--- src/rtl/r_data_reg_if.sv ---
// Bus between the router FSM / input source and the datapath register stage.
// The master side drives the byte stream and the FSM strobes; the slave side returns dout and status.
interface r_data_reg_if #(
  parameter int DATA_WIDTH = 8
);
  logic                  pkt_valid;
  logic [DATA_WIDTH-1:0] data_in;
  logic                  fifo_full;
  logic                  detect_add;
  logic                  lfd_state;
  logic                  ld_state;
  logic                  laf_state;
  logic                  full_state;
  logic                  rst_int_reg;
  logic [DATA_WIDTH-1:0] dout;
  logic                  parity_done;
  logic                  low_packet_valid;
  logic                  err;
  logic                  len_err;

  modport master (
    output pkt_valid, data_in, fifo_full,
    output detect_add, lfd_state, ld_state, laf_state, full_state, rst_int_reg,
    input  dout, parity_done, low_packet_valid, err, len_err
  );

  modport slave (
    input  pkt_valid, data_in, fifo_full,
    input  detect_add, lfd_state, ld_state, laf_state, full_state, rst_int_reg,
    output dout, parity_done, low_packet_valid, err, len_err
  );
endinterface

--- src/rtl/r_data_reg.sv ---
// Datapath register stage of the 1x4 router: header latch, FIFO-facing dout,
// full-hold byte, running parity, payload count and per-packet error flags.
module r_data_reg #(
  parameter int DATA_WIDTH = 8,
  parameter int LEN_WIDTH  = DATA_WIDTH - 2
) (
  input  logic         clk,
  input  logic         reset,
  r_data_reg_if.slave  bus
);

  logic [DATA_WIDTH-1:0] header_q, header_d;
  logic [DATA_WIDTH-1:0] dout_q, dout_d;
  logic [DATA_WIDTH-1:0] full_hold_q, full_hold_d;
  logic [DATA_WIDTH-1:0] parity_q, parity_d;
  logic [DATA_WIDTH-1:0] pkt_parity_q, pkt_parity_d;
  logic [LEN_WIDTH-1:0]  count_q, count_d;
  logic                  low_pkt_valid_q, low_pkt_valid_d;
  logic                  parity_done_q, parity_done_d;
  logic                  parity_done_prev_q, parity_done_prev_d;
  logic                  err_q, err_d;
  logic                  len_err_q, len_err_d;

  logic                  acc_ld;
  logic                  acc_laf;
  logic                  laf_parity;
  logic                  check_pulse;
  logic [LEN_WIDTH-1:0]  header_len;

  assign header_len  = header_q[DATA_WIDTH-1:2];
  assign acc_ld      = bus.ld_state && bus.pkt_valid && !bus.full_state && !bus.fifo_full;
  assign acc_laf     = bus.laf_state && !low_pkt_valid_q;
  // When pkt_valid fell under a full FIFO, full_hold carries the parity byte, not payload.
  assign laf_parity  = bus.laf_state && low_pkt_valid_q && !parity_done_q;
  assign check_pulse = parity_done_q && !parity_done_prev_q;

  always_comb begin
    header_d           = header_q;
    dout_d             = dout_q;
    full_hold_d        = full_hold_q;
    parity_d           = parity_q;
    pkt_parity_d       = pkt_parity_q;
    count_d            = count_q;
    low_pkt_valid_d    = low_pkt_valid_q;
    parity_done_d      = parity_done_q;
    parity_done_prev_d = parity_done_q;
    err_d              = err_q;
    len_err_d          = len_err_q;

    if (bus.detect_add && bus.pkt_valid) begin
      header_d = bus.data_in;
    end

    if (bus.lfd_state) begin
      dout_d = header_q;
    end else if (bus.ld_state && !bus.fifo_full) begin
      dout_d = bus.data_in;
    end else if (bus.laf_state) begin
      dout_d = full_hold_q;
    end

    if (bus.ld_state && bus.fifo_full) begin
      full_hold_d = bus.data_in;
    end

    if (bus.detect_add) begin
      parity_d = '0;
      count_d  = '0;
    end else if (bus.lfd_state) begin
      parity_d = parity_q ^ header_q;
    end else if (acc_ld) begin
      parity_d = parity_q ^ bus.data_in;
      count_d  = count_q + LEN_WIDTH'(1);
    end else if (acc_laf) begin
      parity_d = parity_q ^ full_hold_q;
      count_d  = count_q + LEN_WIDTH'(1);
    end

    if (bus.ld_state && !bus.pkt_valid && !bus.fifo_full) begin
      pkt_parity_d = bus.data_in;
    end else if (laf_parity) begin
      pkt_parity_d = full_hold_q;
    end

    // detect_add clears first; a set beats rst_int_reg when both arrive together.
    if (bus.detect_add) begin
      low_pkt_valid_d = 1'b0;
    end else if (bus.ld_state && !bus.pkt_valid && bus.fifo_full) begin
      low_pkt_valid_d = 1'b1;
    end else if (bus.rst_int_reg) begin
      low_pkt_valid_d = 1'b0;
    end

    if (bus.detect_add) begin
      parity_done_d = 1'b0;
    end else if ((bus.ld_state && !bus.pkt_valid && !bus.fifo_full) || laf_parity) begin
      parity_done_d = 1'b1;
    end

    if (bus.detect_add) begin
      err_d     = 1'b0;
      len_err_d = 1'b0;
    end else if (check_pulse) begin
      err_d     = (parity_q != pkt_parity_q);
      len_err_d = (count_q != header_len);
    end
  end

  always_ff @(posedge clk or posedge reset) begin
    if (reset) begin
      header_q           <= '0;
      dout_q             <= '0;
      full_hold_q        <= '0;
      parity_q           <= '0;
      pkt_parity_q       <= '0;
      count_q            <= '0;
      low_pkt_valid_q    <= 1'b0;
      parity_done_q      <= 1'b0;
      parity_done_prev_q <= 1'b0;
      err_q              <= 1'b0;
      len_err_q          <= 1'b0;
    end else begin
      header_q           <= header_d;
      dout_q             <= dout_d;
      full_hold_q        <= full_hold_d;
      parity_q           <= parity_d;
      pkt_parity_q       <= pkt_parity_d;
      count_q            <= count_d;
      low_pkt_valid_q    <= low_pkt_valid_d;
      parity_done_q      <= parity_done_d;
      parity_done_prev_q <= parity_done_prev_d;
      err_q              <= err_d;
      len_err_q          <= len_err_d;
    end
  end

  assign bus.dout             = dout_q;
  assign bus.parity_done      = parity_done_q;
  assign bus.low_packet_valid = low_pkt_valid_q;
  assign bus.err              = err_q;
  assign bus.len_err          = len_err_q;

endmodule

--- src/flat_wrapper.sv ---
// flat-port wrapper written by rule: the top's interface ports become plain ports
module r_data_reg_flat 
#(
  parameter int DATA_WIDTH = 8,
  parameter int LEN_WIDTH  = DATA_WIDTH - 2
)
  (clk, reset, bus_pkt_valid, bus_data_in, bus_fifo_full, bus_detect_add, bus_lfd_state, bus_ld_state, bus_laf_state, bus_full_state, bus_rst_int_reg, bus_dout, bus_parity_done, bus_low_packet_valid, bus_err, bus_len_err);
  r_data_reg_if #(.DATA_WIDTH(DATA_WIDTH)) bus_i ();
  input  logic clk;
  input  logic reset;
  input wire logic [$bits(bus_i.pkt_valid)-1:0] bus_pkt_valid;
  input wire logic [$bits(bus_i.data_in)-1:0] bus_data_in;
  input wire logic [$bits(bus_i.fifo_full)-1:0] bus_fifo_full;
  input wire logic [$bits(bus_i.detect_add)-1:0] bus_detect_add;
  input wire logic [$bits(bus_i.lfd_state)-1:0] bus_lfd_state;
  input wire logic [$bits(bus_i.ld_state)-1:0] bus_ld_state;
  input wire logic [$bits(bus_i.laf_state)-1:0] bus_laf_state;
  input wire logic [$bits(bus_i.full_state)-1:0] bus_full_state;
  input wire logic [$bits(bus_i.rst_int_reg)-1:0] bus_rst_int_reg;
  output wire logic [$bits(bus_i.dout)-1:0] bus_dout;
  output wire logic [$bits(bus_i.parity_done)-1:0] bus_parity_done;
  output wire logic [$bits(bus_i.low_packet_valid)-1:0] bus_low_packet_valid;
  output wire logic [$bits(bus_i.err)-1:0] bus_err;
  output wire logic [$bits(bus_i.len_err)-1:0] bus_len_err;
  assign bus_i.pkt_valid = bus_pkt_valid;
  assign bus_i.data_in = bus_data_in;
  assign bus_i.fifo_full = bus_fifo_full;
  assign bus_i.detect_add = bus_detect_add;
  assign bus_i.lfd_state = bus_lfd_state;
  assign bus_i.ld_state = bus_ld_state;
  assign bus_i.laf_state = bus_laf_state;
  assign bus_i.full_state = bus_full_state;
  assign bus_i.rst_int_reg = bus_rst_int_reg;
  assign bus_dout = bus_i.dout;
  assign bus_parity_done = bus_i.parity_done;
  assign bus_low_packet_valid = bus_i.low_packet_valid;
  assign bus_err = bus_i.err;
  assign bus_len_err = bus_i.len_err;
  r_data_reg #(.DATA_WIDTH(DATA_WIDTH), .LEN_WIDTH(LEN_WIDTH)) u_core (.clk(clk), .reset(reset), .bus(bus_i));
endmodule
--- config.mk ---
export PLATFORM = ihp-sg13g2
export DESIGN_NAME = r_data_reg_flat
export DESIGN_NICKNAME = d
export VERILOG_FILES = /design/src/rtl/r_data_reg_if.sv /design/src/rtl/r_data_reg.sv /design/src/flat_wrapper.sv
export SDC_FILE = /design/constraint.sdc
export NUM_CORES = 1
export LEC_CHECK = 0
export ABC_AREA = 1
export BUFFER_PORTS_ARGS = -buffer_cell sg13g2_buf_2
export CORE_MARGIN = 22
export CORE_UTILIZATION = 55
export CTS_CLUSTER_SIZE = 5
export DETAILED_ROUTE_END_ITERATION = 8
export GPL_TIMING_DRIVEN = 0
export PLACE_DENSITY_LB_ADDON = 0.12
export SLEW_MARGIN = 20
export SYNTH_ARGS = -nofsm -noshare
export SYNTH_HDL_FRONTEND = slang
export SYNTH_SLANG_ARGS = --single-unit
--- constraint.sdc ---
create_clock -name clk -period 3.3 [get_ports clk]
set_clock_uncertainty 0.2 [all_clocks]
set_input_delay 0.33 -clock clk [delete_from_list [all_inputs] [get_ports clk]]
set_output_delay 0.33 -clock clk [all_outputs]
set_load 0.03 [all_outputs]
==> results of run 1 <==
metal layers:
metal	up-vias	global-route usage, %	part of all wire, %
Metal5	-	0	0
Metal1	1309	-	-
Metal2	1135	20.1	53
Metal4	0	0.0954	4.1
Metal3	76	11.5	43
Yosys cell counts:
| library cell | count |
|---|---|
| a21o_1 | 5 |
| a21oi_1 | 15 |
| a221oi_1 | 1 |
| a22oi_1 | 5 |
| buf_1 | 4 |
| buf_2 | 1 |
| buf_4 | 2 |
| buf_8 | 2 |
| dfrbpq_1 | 51 |
| inv_1 | 34 |
| inv_2 | 3 |
| inv_4 | 1 |
| nand2_1 | 103 |
| nand2_2 | 14 |
| nand2b_1 | 9 |
| nand3_1 | 34 |
| nand4_1 | 1 |
| nor2_1 | 12 |
| nor2_2 | 6 |
| nor2b_1 | 7 |
| nor2b_2 | 9 |
| nor3_1 | 3 |
| nor3_2 | 1 |
| nor4_1 | 1 |
| o21ai_1 | 27 |
| xnor2_1 | 2 |
| xor2_1 | 6 |
per-stage QoR:
step | setup WS, ns | util (%) | hold WS [ns] | instance area (sq um) | total power, mW
global placement | 1.25 | 59.3 | 0.0207 | 5410 | 1.17
global route | 1.58 | 62.6 | 0.0555 | 5710 | 1.47
finish | 1.66 | 62.6 | 0.0428 | 5710 | 1.42
floorplan | 1.67 | - | 0.0680 | 5150 | 1.11
detailed placement | 1.43 | 60.9 | 0.0275 | 5550 | 1.19
CTS | 1.66 | 62.6 | 0.0422 | 5710 | 1.43
layout make-up:
type	count	area [sq um]	share of cell area [%]
Buffer	9	114	2.00
Sequential cell	51	2500	43.7
Clock inverter	5	27.2	0.476
Clock buffer	9	131	2.29
Inverter	38	218	3.81
Multi-Input combinational cell	261	2320	40.5
Timing Repair Buffer	49	408	7.15
cell families (layout without fill, tap and decap cells):
| kind of cell | Yosys count | in the layout | share of synthesized area [%] |
|---|---|---|---|
| buffers and inverters | 47 | 110 | 6.45 |
| XOR/XNOR | 8 | 8 | 2.26 |
| AND/OR/NAND/NOR | 200 | 200 | 32.8 |
| flip-flops | 51 | 51 | 48.6 |
| AO/OA/AOI/OAI | 53 | 53 | 9.98 |
sequential cells by signal (all words and copies together) (netlist names):
signal,count
u_core.parity_q,8
u_core.bus.parity_done,1
u_core.count_q,6
u_core.full_hold_q,8
u_core.parity_done_prev_q,1
u_core.pkt_parity_q,8
u_core.bus.len_err,1
u_core.bus.err,1
u_core.bus.low_packet_valid,1
u_core.header_q,8
u_core.bus.dout,8
worst paths after layout:
kind / to / cells past startpoint / from / slack [ns]
min: u_core.parity_done_prev_q / 0 / u_core.bus.parity_done / 0.04
min reg2reg: u_core.parity_done_prev_q / 0 / u_core.bus.parity_done / 0.04
max reg2reg: u_core.count_q[1] / 10 / u_core.bus.low_packet_valid / 1.85
min in group asynchronous: u_core.header_q[6] / 3 / reset / 0.33
max: u_core.bus.dout[1] / 10 / bus_ld_state / 1.66
max in group asynchronous: u_core.pkt_parity_q[2] / 4 / reset / 2.25
report_power, final:
part | total (mW) | switching (mW) | internal (mW)
clock | 0.248 | 0.143 | 0.105
sequential | 0.958 | 0.0353 | 0.923
combinational | 0.216 | 0.128 | 0.0887
==> metrics.txt, run 1 <==
status complete, no violations; crit-path max cell delay 0.28 ns; delay-heaviest family, CP buffers and inverters; final worst-path cycle share 49.7%; max-fanout violation count 0; Worst-path clk slew 0.05 ns; DRT iter0 DRCs 147; htree depth 3; post-synth net total 377; synth top area cells dfrbpq_1 (49%), nand2_1 (15%), nand3_1 (6.0%); Netlist cell types 27; mean post-synth cell area 14.3 sq um; Yosys warnings 1; ant diodes 0; Max Root-Sink Buffers 2; Synth area leader dfrbpq_1; WS Path Type in -> reg; Cells after Synth 359; vias post-DR 2520; dpl hpwl 8270 microns; Die Area 19800 sq um; final hold vios 0; # fillers 507; Top-Level Pins 30; final layout net count 437; via/cell ratio 5.97; Max-Cap Viols 0; pwr dens 249 nW/um^2; leak pwr 237 nW; Cell Area, Synth 5150 sq um; Initial Util 56.4%; CTS tree done; die height 141 microns; Hold Path Class reg -> reg; DRC errors left 0; largest net degree at the start of global routing 9; critical path peak fanout 8; port bufs 29; critical path buffer and inverter count 6; placed cell count 408; Yosys top cell area share 48.6%; drt first pass iters 4; most frequent cells in the layout nand2_1 (103), dfrbpq_1 (51), inv_1 (39); Critical Path RT 3.20 ns; clock root buffer master buf_4; final wirelength 10600 microns; Clock Latency Late Sink 0.23 ns; Critical Path AT 1.54 ns; Slew Limit Fails 0; Metal2 wire length 5650 microns; Finished Layout Cells 422; GP Congestion 0.479; GRT overflow 0; Area Growth Syn to Fin 11.0%; Avg WL per Cell 25.2 microns; Max Fclk 610 MHz; Post-CTS Setup Bufs 0; commonest non-fill, non-tap cell in the layout nand2_1; area of the core 9120 sq um; first-pass GRT wire length 16900 microns; Slew HR 87.1%; hold buffers post-CTS 0; Slew @ Worst Pin 0.324 ns; post-cts sizing count 0; tap cells 0; final setup TNS 0 ns; minimum clock period 1.64 ns; die extent in x 141 microns; Setup crit end kind flip-flop; DR WL Metal4 433 microns; crit start category input pin; Slowest-stage cell, CP nor3_2; final setup fails 0; vias in the first global route 2532; clk sink count 51; # rows 25; maximum VDD drop 6520 uV; RSZ-0062 raised after global routing false; CP Cell Sequence buf_2, inv_2, nor2_2, buf_8, buf_1, nor3_2, buf_8, buf_1, nor2b_1, a22oi_1; number of synthesized register bits 51; WL Metal3 4560 microns; Post-DRT Antenna Nets 0; share of layout cells above drive strength 1 18.2%; post-synthesis sequential area ratio 48.6%; GRT Total Usage 7.65%; antenna violations before repair 0; cts bufs inserted 9
Note: power is estimated with default switching activity, not from simulation.
==> run 2, diff against run 1 <==
CORE_UTILIZATION = 53   (was 55)
clock period = 1.4 ns   (was 3.3 ns; I/O delays follow)
==> metrics.txt, run 2 (synthesized netlist as in run 1, its figures left out) <==
# fillers 474; min-delay src bus_pkt_valid; final wirelength 10800 microns; pwr dens 566 nW/um^2; Comb pwr share 16.0%; CP Cell Sequence buf_2, inv_2, nor2_2, buf_8, buf_1, nor3_2, buf_8, buf_1, nor2b_1, a22oi_1; htree depth 3; DRC errors left 0; final hold vios 0; maximum VDD drop 8620 uV; Avg WL per Cell 24.8 microns; Slew @ Worst Pin 0.333 ns; Worst-path clk slew 0.05 ns; GRT Total Usage 7.50%; Top-Level Pins 30; final setup fails 0; reg2reg path depth 10; leak pwr 245 nW; GRT overflow 0; Slew HR 86.7%; final hold slack 0.0272 ns; Slew Limit Fails 0; WS Path Type in -> reg; largest net degree at the start of global routing 9; Post-DRT Antenna Nets 0; sw frac 21.0%; via/cell ratio 5.96; end-of-flow core utilization 64.0%; status complete, no violations; Area Growth Syn to Fin 15.6%; Hold Path Class in -> reg; DRT iter0 DRCs 155; crit-path max cell delay 0.18 ns; clock share of power 16.8%; critical path peak fanout 8; die height 143 microns; ant diodes 0; Switch Pwr 708 uW; drt first pass iters 4; tap cells 0; port bufs 29; antenna violations before repair 0; final layout net count 451; CTS tree done; Slowest-stage cell, CP nor2_2; Critical Path AT 1.22 ns; Initial Util 55.3%; # rows 25; Setup crit end kind flip-flop; total power 3.36 mW; Clock Latency Late Sink 0.23 ns; Critical Path RT 1.30 ns; first-pass GRT wire length 16600 microns; most frequent cells in the layout nand2_1 (103), dfrbpq_1 (51), inv_1 (38); dpl hpwl 8320 microns; r2r endpoint u_core.count_q[1]; cts bufs inserted 9; commonest non-fill, non-tap cell in the layout nand2_1; RSZ-0062 raised after global routing false; share of layout cells above drive strength 1 18.6%; DP Area 5560 sq um; R2R Path Start u_core.bus.low_packet_valid; Max-Cap Viols 0; final worst-path cycle share 94.6%; clock root buffer master buf_4; R2R Setup Slk 0.12 ns; Max Fclk 755 MHz; post-route cell area 5950 sq um; Die Area 20300 sq um; Critical Path Start bus_ld_state; vias post-DR 2598; crit path to u_core.bus.dout[1]; GP Congestion 0.475; final setup TNS 0 ns; crit start category input pin; area of the core 9300 sq um; part of the power in registers 67.2%; Internal Dissipation 2.66 mW; clk sink count 51; Max Root-Sink Buffers 2; minimum clock period 1.32 ns; die extent in x 143 microns; vias in the first global route 2561; max-fanout violation count 0
-- run 2: changes by cell type in the layout (fill, tap and decap cells not counted), sizes merged --
cell,previous run,this run
buf,67,70
dlygate4sd3,0,11
-- run 2: worst max-delay path: cells and delay by family --
family | cells | cell delay (ns)
compound gates | 1 | 0.06
buf+inv | 6 | 0.65
simple gates | 3 | 0.37
-- run 2: worst min-delay path by stage --
stage / end / cells past startpoint
global placement: u_core.parity_done_prev_q / 0
finish: u_core.pkt_parity_q[4] / 4
floorplan: u_core.bus.low_packet_valid / 2
CTS: u_core.pkt_parity_q[4] / 4
detailed placement: u_core.parity_done_prev_q / 0
global route: u_core.pkt_parity_q[4] / 4
-- run 2: routing by layer --
layer	part of all wire (%)	vias up	track usage, %	wire (microns)
Metal5	0	-	0	0
Metal4	4.6	0	0.329	501
Metal3	43	72	11.3	4660
Metal2	52	1180	19.4	5670
Metal1	-	1346	-	-
-- run 2: power by group through the flow --
| stage | sequential [mW] | clock (mW) | combinational, mW |
|---|---|---|---|
| after CTS | 2.26 | 0.579 | 0.537 |
| after floorplan | 2.30 | 0 | 0.314 |
| after global routing | 2.27 | 0.622 | 0.594 |
| after global placement | 2.28 | 0 | 0.481 |
| after detailed placement | 2.29 | 0 | 0.510 |
| final | 2.26 | 0.566 | 0.539 |
-- run 2: timing repair --
item / 4_1_cts / 5_1_grt
hold buffers: 11 / 0
gates cloned: 0 / 0
setup endpoints to repair: 9 / 13
setup buffers: 2 / 0
pin swaps: 1 / 0
endpoints found under the hold margin: 29 / 0
resized for setup: 1 / 3
-- run 2: cell type report --
cell class / instances / area [sq um] / share of cell area, %
multi-input cells: 261 / 2320 / 38.9
clock buffers: 9 / 131 / 2.20
flip-flops and latches: 51 / 2500 / 42.0
inverters: 38 / 220 / 3.69
repair buffers: 63 / 644 / 10.8
plain buffers: 9 / 114 / 1.92
clock inverters: 5 / 27.2 / 0.457
-- run 2: stage by stage --
step                setup WS, ns  instances
CTS                       0.0226        436
global route              0.0147        436
floorplan                  0.244        359
global placement          0.0516        388
finish                    0.0761        436
detailed placement        -0.265        409
==> run 3, diff against run 2 <==
ABC_AREA = default   (was 1)
==> metrics.txt, run 3 <==
status complete, no violations; share of layout cells above drive strength 1 13.6%; area of the core 9210 sq um; most common cell in the synthesized netlist dfrbpq_1; register area 2500 sq um; Cells after Synth 273; Yosys warnings 1; Post-DRT Antenna Nets 0; R2R Setup Slk 0.10 ns; Post-Place Worst Slack -0.290 ns; most instantiated cells after synthesis dfrbpq_1 (51), mux2_1 (45), nor2b_1 (28); Critical Path RT 1.32 ns; DRT iter0 DRCs 86; clock root buffer master buf_4; crit-path max cell delay 0.38 ns; post-route cell area 5860 sq um; Max Root-Sink Buffers 2; tap cells 0; via/cell ratio 6.32; Hold Crit Depth 0; Netlist cell types 25; GP Congestion 0.484; RSZ-0062 raised after global routing false; Internal Dissipation 2.79 mW; htree depth 3; area of the multi-input gates 2380 sq um; Switch Pwr 688 uW; most frequent cells in the layout dfrbpq_1 (51), mux2_1 (45), buf_1 (35); final layout net count 367; clk sink count 51; die height 142 microns; R2R Path Start u_core.bus.low_packet_valid; hold endpoint u_core.parity_done_prev_q; port bufs 28; pwr dens 592 nW/um^2; critical path peak fanout 7; Slew Limit Fails 0; Max-Cap Viols 0; Comb pwr share 16.9%; vias post-DR 2223; GRT overflow 0; Clock Latency Late Sink 0.24 ns; drt first pass iters 4; # rows 25; Area Growth Syn to Fin 15.8%; Hold Path Class reg -> reg; DP Area 5490 sq um; GRT Total Usage 7.04%; min-delay src u_core.bus.parity_done; Finished Layout Cells 352; maximum VDD drop 4970 uV; minimum clock period 1.36 ns; Critical Path AT 1.28 ns; Max Fclk 738 MHz; first-pass GRT wire length 15400 microns; Top-Level Pins 30; Slew @ Worst Pin 0.341 ns; Slew HR 86.4%; largest net degree at the start of global routing 9; final setup TNS 0 ns; vias in the first global route 2359; mean post-synth cell area 18.5 sq um; clock share of power 16.5%; placed cell count 325; final wirelength 9890 microns; Cell Area, Synth 5060 sq um; DRC errors left 0; Initial Util 55.0%; delay-heaviest family, CP buffers and inverters; ant diodes 0; Avg WL per Cell 28.1 microns; antenna violations before repair 0; max-fanout violation count 0; CP Cell Sequence buf_2, dlygate4sd3_1, inv_2, a22oi_1, buf_4, a221oi_1, mux2_1; dpl hpwl 7630 microns; crit start category input pin; leak pwr 246 nW; commonest non-fill, non-tap cell in the layout dfrbpq_1; post-synthesis sequential area ratio 49.4%; cts bufs inserted 9; Worst-path clk slew 0.05 ns; Yosys top cell area share 49.4%; # fillers 463; reg2reg path depth 5; Slowest-stage cell, CP dlygate4sd3_1; setup ws final 0.0447 ns; critical path buffer and inverter count 4; final worst-path cycle share 96.8%; post-synth net total 291; Setup crit end kind flip-flop; synth top area cells dfrbpq_1 (49%), mux2_1 (16%), nor2b_1 (5.0%); ys flop type dfrbpq_1; WS Path Type in -> reg; CTS tree done; final setup fails 0; die extent in x 142 microns; Synth area leader dfrbpq_1; number of synthesized register bits 51; sw frac 19.8%; part of the power in registers 66.6%; r2r endpoint u_core.parity_q[2]; final hold vios 0; Die Area 20100 sq um
[run 3: changes by cell type after synthesis, sizes merged, moves of 10 or more]
cell	change
inv	-33
and2	+10
o21ai	-12
nor2b	+14
nand2	-114
mux2	+45
nand3	-33
[run 3: per-stage QoR]
stage | total power [mW] | util [%] | hold WS (ns)
detailed placement | 2.90 | 59.6 | 0.0296
floorplan | 2.72 | - | 0.0692
global placement | 2.87 | 57.8 | 0.0336
finish | 3.47 | 63.7 | 0.0419
CTS | 3.48 | 63.6 | 0.0427
global route | 3.59 | 63.7 | 0.0555
[run 3: metal layers]
layer | wire (microns) | part of all wire, % | up-vias | global-route usage (%)
Metal5 | 0 | 0 | - | 0
Metal4 | 171 | 1.7 | 0 | 0
Metal3 | 4190 | 42 | 39 | 10.8
Metal2 | 5530 | 56 | 1043 | 18.3
Metal1 | - | - | 1141 | -
[run 3: area by class of cell]
type	instances	share of cell area [%]
inverter	5	0.526
clock buffer	9	2.23
timing repair buffer	65	10.9
multi-input combinational	201	40.7
buffer	16	2.60
clock inverter	5	0.464
sequential	51	42.6
[run 3: cell families (layout without fill, tap and decap cells)]
kind of cell / count (synthesis) / in the layout / synth area share [%]
flops: 51 / 51 / 49.4
xor+xnor: 14 / 14 / 4.01
buf+inv: 21 / 100 / 3.55
simple gates: 103 / 103 / 19.0
mux: 45 / 45 / 16.1
compound gates: 39 / 39 / 7.99
[run 3: what timing repair did]
item | 4_1_cts | 5_1_grt
resized for setup | 0 | 2
endpoints found under the setup margin | 3 | 4
setup buffers | 1 | 0
endpoints found under the hold margin | 28 | 0
hold buffers | 12 | 0
pin swaps | 1 | 1
[run 3: how the worst max path moves through the flow]
stage / end / cells past startpoint / from / slack [ns]
after floorplan: u_core.parity_q[4] / 4 / u_core.bus.low_packet_valid / 0.18
after global placement: u_core.parity_q[2] / 6 / bus_ld_state / -0.06
after detailed placement: u_core.parity_q[2] / 7 / bus_ld_state / -0.29
after CTS: u_core.parity_q[2] / 7 / bus_detect_add / 0.007
after global routing: u_core.parity_q[1] / 7 / bus_detect_add / 0.02
final: u_core.parity_q[2] / 7 / bus_detect_add / 0.04
[run 3: power groups by stage]
stage	logic (mW)	clock network, mW	registers (mW)
6_report	0.587	0.573	2.31
5_1_grt	0.634	0.629	2.33
4_1_cts	0.588	0.580	2.31
3_5_place_dp	0.563	0	2.34
3_3_place_gp	0.536	0	2.34
2_1_floorplan	0.381	0	2.34
